## src/rtl/ps2_scan_decoder.sv

```systemverilog
// ps2_scan_decoder: Set-2 scan-code parser sitting behind the PS2 receiver FIFO.
// Pops raw bytes (rdy/data/done) and folds E0/F0 prefixes into single key
// events. It swallows the E1 pause sequence, tracks modifier state, and
// presents one event at a time on a valid/ready port.
//
// Ports:
//   clk       system clock, rising edge
//   rst       asynchronous active-low reset
//   rdy       receiver FIFO non-empty
//   data      byte at receiver FIFO head
//   done      pop strobe to receiver (rdy & ~ev_valid)
//   ev_valid  event pending
//   ev_ready  consumer accepts event
//   ev_code   scan code without prefixes
//   ev_ext    event was E0-prefixed
//   ev_break  1 = release, 0 = press
//   mods      {caps_lock, alt, ctrl, shift}
//
// Optional feature: define REPEAT_FILTER_EN to suppress typematic repeats of the
// most recent make code.
module ps2_scan_decoder #(
  parameter int unsigned PAUSE_LEN = 7
) (
  input  logic       clk,
  input  logic       rst,
  input  logic       rdy,
  input  logic [7:0] data,
  output logic       done,
  output logic       ev_valid,
  input  logic       ev_ready,
  output logic [7:0] ev_code,
  output logic       ev_ext,
  output logic       ev_break,
  output logic [3:0] mods
);

  localparam int unsigned CW = $clog2(PAUSE_LEN + 1);

  typedef enum logic [2:0] {S_IDLE, S_EXT, S_BRK, S_EXTBRK, S_PAUSE} state_t;

  state_t          state, nstate;
  logic [CW-1:0]   cnt, cnt_n;
  logic            shift_l, shift_r, ctrl_l, ctrl_r, alt_l, alt_r;
  logic            caps_lock, caps_held;
  logic            accept, emit, fire;
  logic [7:0]      e_code;
  logic            e_ext, e_brk;

  assign done   = rdy & ~ev_valid;
  assign accept = rdy & done;
  assign mods   = {caps_lock, alt_l | alt_r, ctrl_l | ctrl_r, shift_l | shift_r};

  // Byte decode for the byte currently at the FIFO head.
  always_comb begin
    nstate = state;
    cnt_n  = cnt;
    emit   = 1'b0;
    e_code = data;
    e_ext  = 1'b0;
    e_brk  = 1'b0;
    unique case (state)
      S_IDLE: begin
        unique case (data)
          8'hE0: nstate = S_EXT;
          8'hF0: nstate = S_BRK;
          8'hE1: begin
            nstate = S_PAUSE;
            cnt_n  = CW'(PAUSE_LEN);
          end
          8'hAA, 8'hFA, 8'hFC, 8'h00, 8'hFF: nstate = S_IDLE;
          default: emit = 1'b1;
        endcase
      end
      S_EXT: begin
        if (data == 8'hF0) begin
          nstate = S_EXTBRK;
        end else if (data == 8'hE0) begin
          nstate = S_EXT;
        end else begin
          nstate = S_IDLE;
          // E0 12 / E0 59 are fake shifts generated around extended keys.
          emit   = (data != 8'h12) && (data != 8'h59);
          e_ext  = 1'b1;
        end
      end
      S_BRK: begin
        nstate = S_IDLE;
        emit   = 1'b1;
        e_brk  = 1'b1;
      end
      S_EXTBRK: begin
        nstate = S_IDLE;
        emit   = (data != 8'h12) && (data != 8'h59);
        e_ext  = 1'b1;
        e_brk  = 1'b1;
      end
      S_PAUSE: begin
        if (cnt == CW'(1)) begin
          nstate = S_IDLE;
          cnt_n  = '0;
          emit   = 1'b1;
          e_code = 8'hE1;
        end else begin
          cnt_n  = cnt - CW'(1);
        end
      end
      default: nstate = S_IDLE;
    endcase
  end

`ifdef REPEAT_FILTER_EN
  logic       lm_valid;
  logic [8:0] last_make;
  logic       rep_hit;

  assign rep_hit = ~e_brk & lm_valid & (last_make == {e_ext, e_code});
  assign fire    = emit & ~rep_hit;

  always_ff @(posedge clk or negedge rst) begin
    if (!rst) begin
      lm_valid  <= 1'b0;
      last_make <= '0;
    end else if (accept && emit) begin
      if (!e_brk) begin
        if (!rep_hit) begin
          lm_valid  <= 1'b1;
          last_make <= {e_ext, e_code};
        end
      end else if (lm_valid && (last_make == {e_ext, e_code})) begin
        lm_valid <= 1'b0;
      end
    end
  end
`else
  assign fire = emit;
`endif

  always_ff @(posedge clk or negedge rst) begin
    if (!rst) begin
      state     <= S_IDLE;
      cnt       <= '0;
      ev_valid  <= 1'b0;
      ev_code   <= '0;
      ev_ext    <= 1'b0;
      ev_break  <= 1'b0;
      shift_l   <= 1'b0;
      shift_r   <= 1'b0;
      ctrl_l    <= 1'b0;
      ctrl_r    <= 1'b0;
      alt_l     <= 1'b0;
      alt_r     <= 1'b0;
      caps_lock <= 1'b0;
      caps_held <= 1'b0;
    end else if (accept) begin
      state <= nstate;
      cnt   <= cnt_n;
      if (fire) begin
        ev_valid <= 1'b1;
        ev_code  <= e_code;
        ev_ext   <= e_ext;
        ev_break <= e_brk;
      end
      // Modifiers follow every decoded key, including filtered repeats.
      if (emit) begin
        unique case (e_code)
          8'h12: if (!e_ext) shift_l <= ~e_brk;
          8'h59: if (!e_ext) shift_r <= ~e_brk;
          8'h14: if (e_ext) ctrl_r <= ~e_brk; else ctrl_l <= ~e_brk;
          8'h11: if (e_ext) alt_r <= ~e_brk; else alt_l <= ~e_brk;
          8'h58: begin
            if (e_brk) begin
              caps_held <= 1'b0;
            end else if (!caps_held) begin
              caps_lock <= ~caps_lock;
              caps_held <= 1'b1;
            end
          end
          default: ;
        endcase
      end
    end else if (ev_valid && ev_ready) begin
      ev_valid <= 1'b0;
    end
  end

endmodule
```

## config.mk

```make
export PLATFORM = asap7
export DESIGN_NAME = ps2_scan_decoder
export DESIGN_NICKNAME = d
export VERILOG_FILES = /design/src/rtl/ps2_scan_decoder.sv
export SDC_FILE = /design/constraint.sdc
export NUM_CORES = 1
export LEC_CHECK = 0
export ABC_AREA = 1
export BUFFER_PORTS_ARGS = -buffer_cell BUFx2_ASAP7_75t_R
export CAP_MARGIN = 20
export CORE_MARGIN = 1
export CORE_UTILIZATION = 35
export CORNER = TC
export CTS_BUF_LIST = BUFx4_ASAP7_75t_R BUFx8_ASAP7_75t_R BUFx16f_ASAP7_75t_R
export DETAILED_ROUTE_END_ITERATION = 10
export HOLD_SLACK_MARGIN = 5.0
export SYNTH_ARGS = -nofsm -noshare
export SYNTH_HDL_FRONTEND = slang
export SYNTH_SLANG_ARGS = --single-unit
export TNS_END_PERCENT = 100
```

## constraint.sdc

```tcl
# times in ps, capacitances in fF
create_clock -name clk -period 690 [get_ports clk]
set_clock_uncertainty 15 [all_clocks]
set_input_delay 103.5 -clock clk [delete_from_list [all_inputs] [get_ports clk]]
set_output_delay 103.5 -clock clk [all_outputs]
set_load 1 [all_outputs]
```

# Yosys cells after proc, flatten, opt, wreduce, memory -nomap -nowiden
# Cells that the tools add are included.
dict set report classes {
  n_eq_ne 23
  bitwise_logic 10
  n_addsub 1
  div 0
  magnitude_cmp 0
  reduce_logical 21
  multipliers 0
  shift 0
  n_mux 23
}
# cell n
set op_table {}
lappend op_table {{$eq A8 B8 Y1 const B} 7}
lappend op_table {{$eq A8 B5 Y1 const B} 3}
lappend op_table {{$reduce_and A4 Y1} 6}
lappend op_table {{$eq A8 B7 Y1 const B} 2}
lappend op_table {{$mux W8} 2}
lappend op_table {{$mux W1} 12}
lappend op_table {{$pmux W3 S4} 1}
lappend op_table {{$mux W3} 3}
lappend op_table {{$pmux W3 S3} 1}
lappend op_table {{$reduce_and A3 Y1} 3}
lappend op_table {{$logic_not A8 Y1} 1}
lappend op_table {{$ne A8 B5 Y1 const B} 1}
lappend op_table {{$ne A8 B7 Y1 const B} 1}
lappend op_table {{$reduce_or A8 Y1} 1}
lappend op_table {{$eq A3 B1 Y1 const B} 2}
lappend op_table {{$eq A3 B2 Y1 const B} 2}
lappend op_table {{$pmux W3 S2} 1}
lappend op_table {{$ne A5 B3 Y1 const B} 1}
lappend op_table {{$not A1 Y1} 5}
lappend op_table {{$pmux W1 S5} 1}
lappend op_table {{$reduce_and A5 Y1} 1}
lappend op_table {{$reduce_or A5 Y1} 1}
lappend op_table {{$ne A2 B1 Y1 const B} 2}
lappend op_table {{$reduce_and A2 Y1} 2}
lappend op_table {{other kinds (11)} 16}
dict set report totals {
  rom_bits 0
  in_bits 12
  n_memories 0
  wordCells 92
  latch_bits 0
  ram_bits 0
  reg_bits 25
}

# Longest topological paths before layout
# Gate-level depths: netlist of the first run.
dict set report logic_depth {
  depth_word 7
  ltp_mapped 13
}

# Worst setup path after synthesis of the first run
# Ideal clock, no wire load.
dict set report synth_timing {
  kind {input to register}
  from {in data[6]}
  to {reg ev_code[6]}
  t_arrival_ps 314.0
  cell_stages 10
  required_ps 648.1
  path_slack_ps 334.0
  path_cell_list {BUFx3 -> NAND3x1 -> NOR2x2 -> AOI21x1 -> AOI21x1 -> OAI21x1 -> NAND2x1 -> BUFx3 -> AO21x1 -> OAI21x1}
}
dict set report synth_between {
  elab_chain_cells 6
  word_cells_on_any_way 19
}
# element line_no
set synth_lines {}
lappend synth_lines {{from (decl)} 27} ;# input logic [7:0] data,
lappend synth_lines {{$ne A8 B5 Y1 or $ne A8 B7 Y1 (tied branches)} {82, 93}}
lappend synth_lines {{$logic_and A1 B1 Y1} {82, 93}}
lappend synth_lines {{$mux W1} 77} ;# end else if (data == 8'hE0) begin
lappend synth_lines {{$mux W1} 75} ;# if (data == 8'hF0) begin
lappend synth_lines {{$pmux W1 S5} 61} ;# unique case (state)
lappend synth_lines {{$reduce_and A2 Y1 (no source line)} n/a}
lappend synth_lines {{to (signal assigned)} 159} ;# ev_code <= e_code;
lappend synth_lines {{to (decl)} 31} ;# output logic [7:0] ev_code,
# Several ways; a longest one is shown, not always the timed one.
# A chain may end at the register's enable or synchronous reset.

# Final worst setup path of the first run
dict set report layout_timing {
  from {reg state[2]}
  to {reg ev_code[5]}
}
dict set report layout_between {
  elab_chain_cells 3
  word_cells_on_any_way 8
}
# element line_no
set layout_lines {}
lappend layout_lines {{from (decl)} 41} ;# state_t state, nstate;
lappend layout_lines {{from (signal assigned)} 155} ;# state <= nstate;
lappend layout_lines {{$eq A3 B3 Y1, or another cell as far along} 61}
lappend layout_lines {{$pmux W1 S5} 61}
lappend layout_lines {{$reduce_and A2 Y1 (no source line)} n/a}
# Several ways; a longest one is shown, not always the timed one.

==> impl_metrics.ini, run 1 <==
[power_and_ir_drop]
leakagePower_nw = 22.4
irDropWorstVdd_uv = 1220
p_per_area_nw_per_um2 = 5460

[detailed_routing]
routed_via_density = 5.71
drtIter0Drc = 31
wl_m4_um = 25
wl_per_cell_um = 1.46
m2_length_um = 220
dr.pass1.iters = 2
drtAntennaViolNets = 0
totalWireLength_um = 514
wl_m3_um = 251
vias = 2015
drcViolationCount = 0

[synth]
ys_warn_count = 1
synth_top_area_frac = 0.322
synthFlopType = DFFASRHQNx1
synth_simple_gate_area_frac = 0.393
synth_comb_area_leader = simple AND/OR/NAND/NOR gates
netlist_instances = 240
yosysTopAreaCell = DFFASRHQNx1
synth.avg_cell_area_um2 = 0.122
synth_area_leaders = DFFASRHQNx1, NOR2x1, NAND2x1, OAI21x1, AO21x1
synth_compound_area_frac = 0.176
synth-seq-cells = 25
synth-adder-area-share = 0
synthDistinctLibCells = 25
synth_area_um2 = 29.4
async_flop_share = 1.00
yosysSeqAreaShare = 0.322
synth_xor_area_frac = 0.0109

[clocking]
post-cts-setup-buffers = 0
numCtsBuffers = 3
clkSlewWorstSetupHoldPaths_ps = 28
clk_path_buf_depth = 2
cts.sink_count = 25
tritoncts = done
ctsHoldBuffers = 0
cts_resized = 0
clk_latency_ps = 55
h-tree-depth = 1
cts_root_buf = BUFx4

[setup_path]
worst_ep_arrival_time_ps = 441
rr_startpoint = state[2]
slowest_delay_ps = 82
cp-start-kind = flop
end_kind = flop
critPathRequiredTime_ps = 713
r2r-end = ev_code[5]
crit_family = compound AO/OA/AOI/OAI gates
crit_buf_inv = 3
crit_chain = INVx2 -> NOR2x1 -> INVx1 -> AOI21x1 -> AOI21x1 -> OAI21x1 -> NAND2x1 -> INVx1 -> OAI21x1
cp_max_fo = 13
reg2reg_depth = 9
startpoint = state[2]
cpMaxStageDelayCell = DFFASRHQNx1
crit_type = flop to flop
ff2ff_setup_slack_ps = 272

[die]
io_pins = 28
die_x_um = 11.2
die-area_um2 = 125
fp-row-count = 33
die_h_um = 11.2
initial_core_util = 0.361
core_area_um2 = 81.3

[timing]
max_freq_mhz = 2390
fin_crit_sh = 0.606
worstMarginPinSlew_ps = 132
slew-limit-headroom = 0.586
drv_slew = 0
timing_hold_violations_final = 0
fin_crit_ps = 418
rsz0062_at_grt = no
setup-violations-final = 0
tns_ps = 0

[finish]
top_register = ev_code
syn2layout_area_growth_pct = 15.4
largestRegisters = ev_code: 8 flops, cnt: 3 flops, state: 3 flops
antenna_cells = 0
fin_nets = 300
drive_gt1_frac = 0.226
layout.cells.most_common_list = INVx1, NOR2x1, NAND2x1, BUFx2
final_common_cell = INVx1
largest_reg_flops = 8
fin_util = 0.417

[grt]
grt_pass1_wl_um = 864
grt_max_degree = 26
overflow = 0
gr-usage-all-layers = 0.0529
grt_pass1_vias = 1946

[placed_design]
dp_hpwl_um = 425
gp_congestion = 0.533
io_buffers = 27

[min_path]
hold_depth = 2
holdPathEnd = ev_valid
min_path_type = primary input to flop
min_from = ev_ready

[run]
cap_violations = 0

[run_status]
run_status = finished clean
[how the worst max path moves through the flow]
stage	endpoint	slack, ps	cells after the start
global placement	ev_code[6]	221	11
global route	ev_code[5]	249	9
CTS	ev_code[5]	269	9
finish	ev_code[5]	272	9
detailed placement	ev_code[5]	214	10
floorplan	ev_code[6]	334	10
[per-layer routing]
metal | part of all wire | global-route usage
M3 | 0.49 | 0.107
M5 | 0.033 | 0.0175
M4 | 0.049 | 0.0123
M7 | 0 | 0
M2 | 0.43 | 0.120
M6 | 0 | 0
[layout make-up]
type / instances / area, µm²
sequential: 25 / 9.48
timing repair buffer: 27 / 1.97
clock buffer: 3 / 0.306
tap: 66 / 1.92
fill: 443 / 47.4
inverter: 44 / 2.06
tie: 25 / 1.09
clock inverter: 1 / 0.0583
multi-input combinational: 162 / 17.0
[power by group]
group          internal (mW)  switching, mW  leakage [nW]
logic                 0.0378         0.0573          17.7
clock network        0.00834         0.0136         0.409
registers             0.0573         0.0106          4.32
total                  0.103         0.0816          22.4
[synth_stat cells (6+ instances only)]
cell type and instances:
AND2x2 12, AOI21x1 8, DFFASRHQNx1 25, AO21x1 19
INVx2 6, INVx1 37, NAND3x1 9, OAI21x1 19
NAND2x1 27, NOR2x1 29, AND3x1 14
[worst register-to-register path, stage by stage (launching register included)]
cell	delay [ps]
DFFASRHQNx1	82
INVx2	27
NOR2x1	20
INVx1	22
AOI21x1	18
AOI21x1	18
OAI21x1	50
NAND2x1	83
INVx1	46
OAI21x1	20
[stage by stage]
stage	area, µm²	total power, mW	instances	hold slack [ps]	worst slack (ps)
after global placement	33.5	0.165	349	41.8	221
after detailed placement	33.5	0.165	349	42.0	214
after CTS	33.9	0.187	353	37.2	269
final	33.9	0.185	353	38.1	272
after floorplan	30.4	0.150	264	39.8	334
after global routing	33.9	0.194	353	36.3	249
[logic make-up after synthesis]
group / after synthesis
flops: 25
other cells: 1
simple gates: 111
compound gates: 49
buf+inv: 52
xor+xnor: 2
Note: power is estimated with default switching activity, not from simulation.
==> inputs of run 2 (changes only) <==
clock period = 388 ps   (was 690 ps; I/O delays follow)
==> impl_metrics.ini, run 2 (synthesis gave the netlist of run 1 again) <==
[detailed_routing]
wl_per_cell_um = 1.46
dr.pass1.iters = 3
drtAntennaViolNets = 0
routed_via_density = 5.63
drcViolationCount = 0
drtIter0Drc = 61
totalWireLength_um = 521
vias = 2014

[min_path]
hold_depth = 3
min_path_type = primary input to flop

[clocking]
tritoncts = done
post-cts-setup-buffers = 0
clk_path_buf_depth = 2
numCtsBuffers = 3
cts_resized = 0
h-tree-depth = 1
cts_root_buf = BUFx4
clkSlewWorstSetupHoldPaths_ps = 30
clk_latency_ps = 55
cts.sink_count = 25

[timing]
rsz0062_at_grt = no
tns_ps = 0
timing_hold_violations_final = 0
drv_slew = 0
layout_setup_ws_ps = 54.2
fin_crit_ps = 334
fin_crit_sh = 0.860
worstMarginPinSlew_ps = 114
max_freq_mhz = 3000
setup-violations-final = 0
slew-limit-headroom = 0.645

[finish]
top_register = ev_code
largestRegisters = ev_code: 8 flops, cnt: 3 flops, state: 3 flops
fin_nets = 305
layout.cells.most_common_list = INVx1, NOR2x1, BUFx2
largest_reg_flops = 8
drive_gt1_frac = 0.240
syn2layout_area_growth_pct = 17.1
final_common_cell = INVx1
antenna_cells = 0

[die]
fp-row-count = 33
die-area_um2 = 125
io_pins = 28
die_h_um = 11.2
core_area_um2 = 81.3
initial_core_util = 0.361
die_x_um = 11.2

[grt]
grt_pass1_wl_um = 873
overflow = 0
gr-usage-all-layers = 0.0545
grt_max_degree = 26
grt_pass1_vias = 1910

[setup_path]
reg2reg_depth = 10
end_kind = flop
cp_max_fo = 11
critPathRequiredTime_ps = 413
worst_ep_arrival_time_ps = 359
crit_type = flop to flop
cp-start-kind = flop

[placed_design]
io_buffers = 27
gp_congestion = 0.539
preCtsSetupSlack_ps = 48.0
dp_hpwl_um = 433

[run_status]
run_status = finished clean

[run]
cap_violations = 0

[power_and_ir_drop]
p_per_area_nw_per_um2 = 9890
irDropWorstVdd_uv = 2030
leakagePower_nw = 23.2
[run 2: metrics by stage]
stage	power, mW	utilization	area (µm²)	hold slack, ps	std cells
2_1_floorplan	0.267	-	30.4	22.0	264
3_3_place_gp	0.301	0.417	33.9	41.3	352
3_5_place_dp	0.302	0.417	33.9	42.0	352
4_1_cts	0.344	0.423	34.4	6.09	358
5_1_grt	0.358	0.423	34.4	5.90	358
6_report	0.340	0.423	34.4	6.90	358
[run 2: cell type report]
class	instances	area, µm²
Clock inverter	1	0.0875
Tie cell	25	1.09
Inverter	44	2.06
Multi-Input combinational cell	162	17.0
Clock buffer	3	0.306
Timing Repair Buffer	32	2.43
Fill cell	466	46.9
Sequential cell	25	9.48
Tap cell	66	1.92
[run 2: final timing paths]
| path | start | end | slack [ps] |
|---|---|---|---|
| max in group asynchronous | rst | ev_code[2] | 315 |
| hold reg to reg | ev_code[0] | ev_code[0] | 40 |
| hold / removal | ev_ready | ev_valid | 7 |
| setup / recovery | state[2] | shift_l | 54 |
| setup reg to reg | state[2] | shift_l | 54 |
| min in group asynchronous | rst | state[1] | 15 |
[run 2: per-layer routing]
layer / wire (µm) / global-route usage
M7: 0 / 0
M6: 0 / 0
M5: 17 / 0.0152
M4: 31 / 0.0153
M3: 253 / 0.107
M2: 218 / 0.128
[run 2: timing repair]
action	in CTS	in global routing
endpoints found under the setup margin	0	0
hold buffers	2	0
endpoints found under the hold margin	26	0
[run 2: worst max-delay path, stage by stage (launching register included)]
cell and delay (ps):
DFFASRHQNx1 84, INVx2 27, NOR2x1 20, INVx1 22, AOI21x1 18, AOI21x1 18
OAI21x1 18, BUFx6f 28, AND2x2 31, AO21x1 26, NAND2x1 10
[run 2: power breakdown]
| part | total [mW] | switching [mW] | internal, mW |
|---|---|---|---|
| logic | 0.178 | 0.104 | 0.0739 |
| registers | 0.120 | 0.0185 | 0.102 |
| clock network | 0.0424 | 0.0270 | 0.0155 |
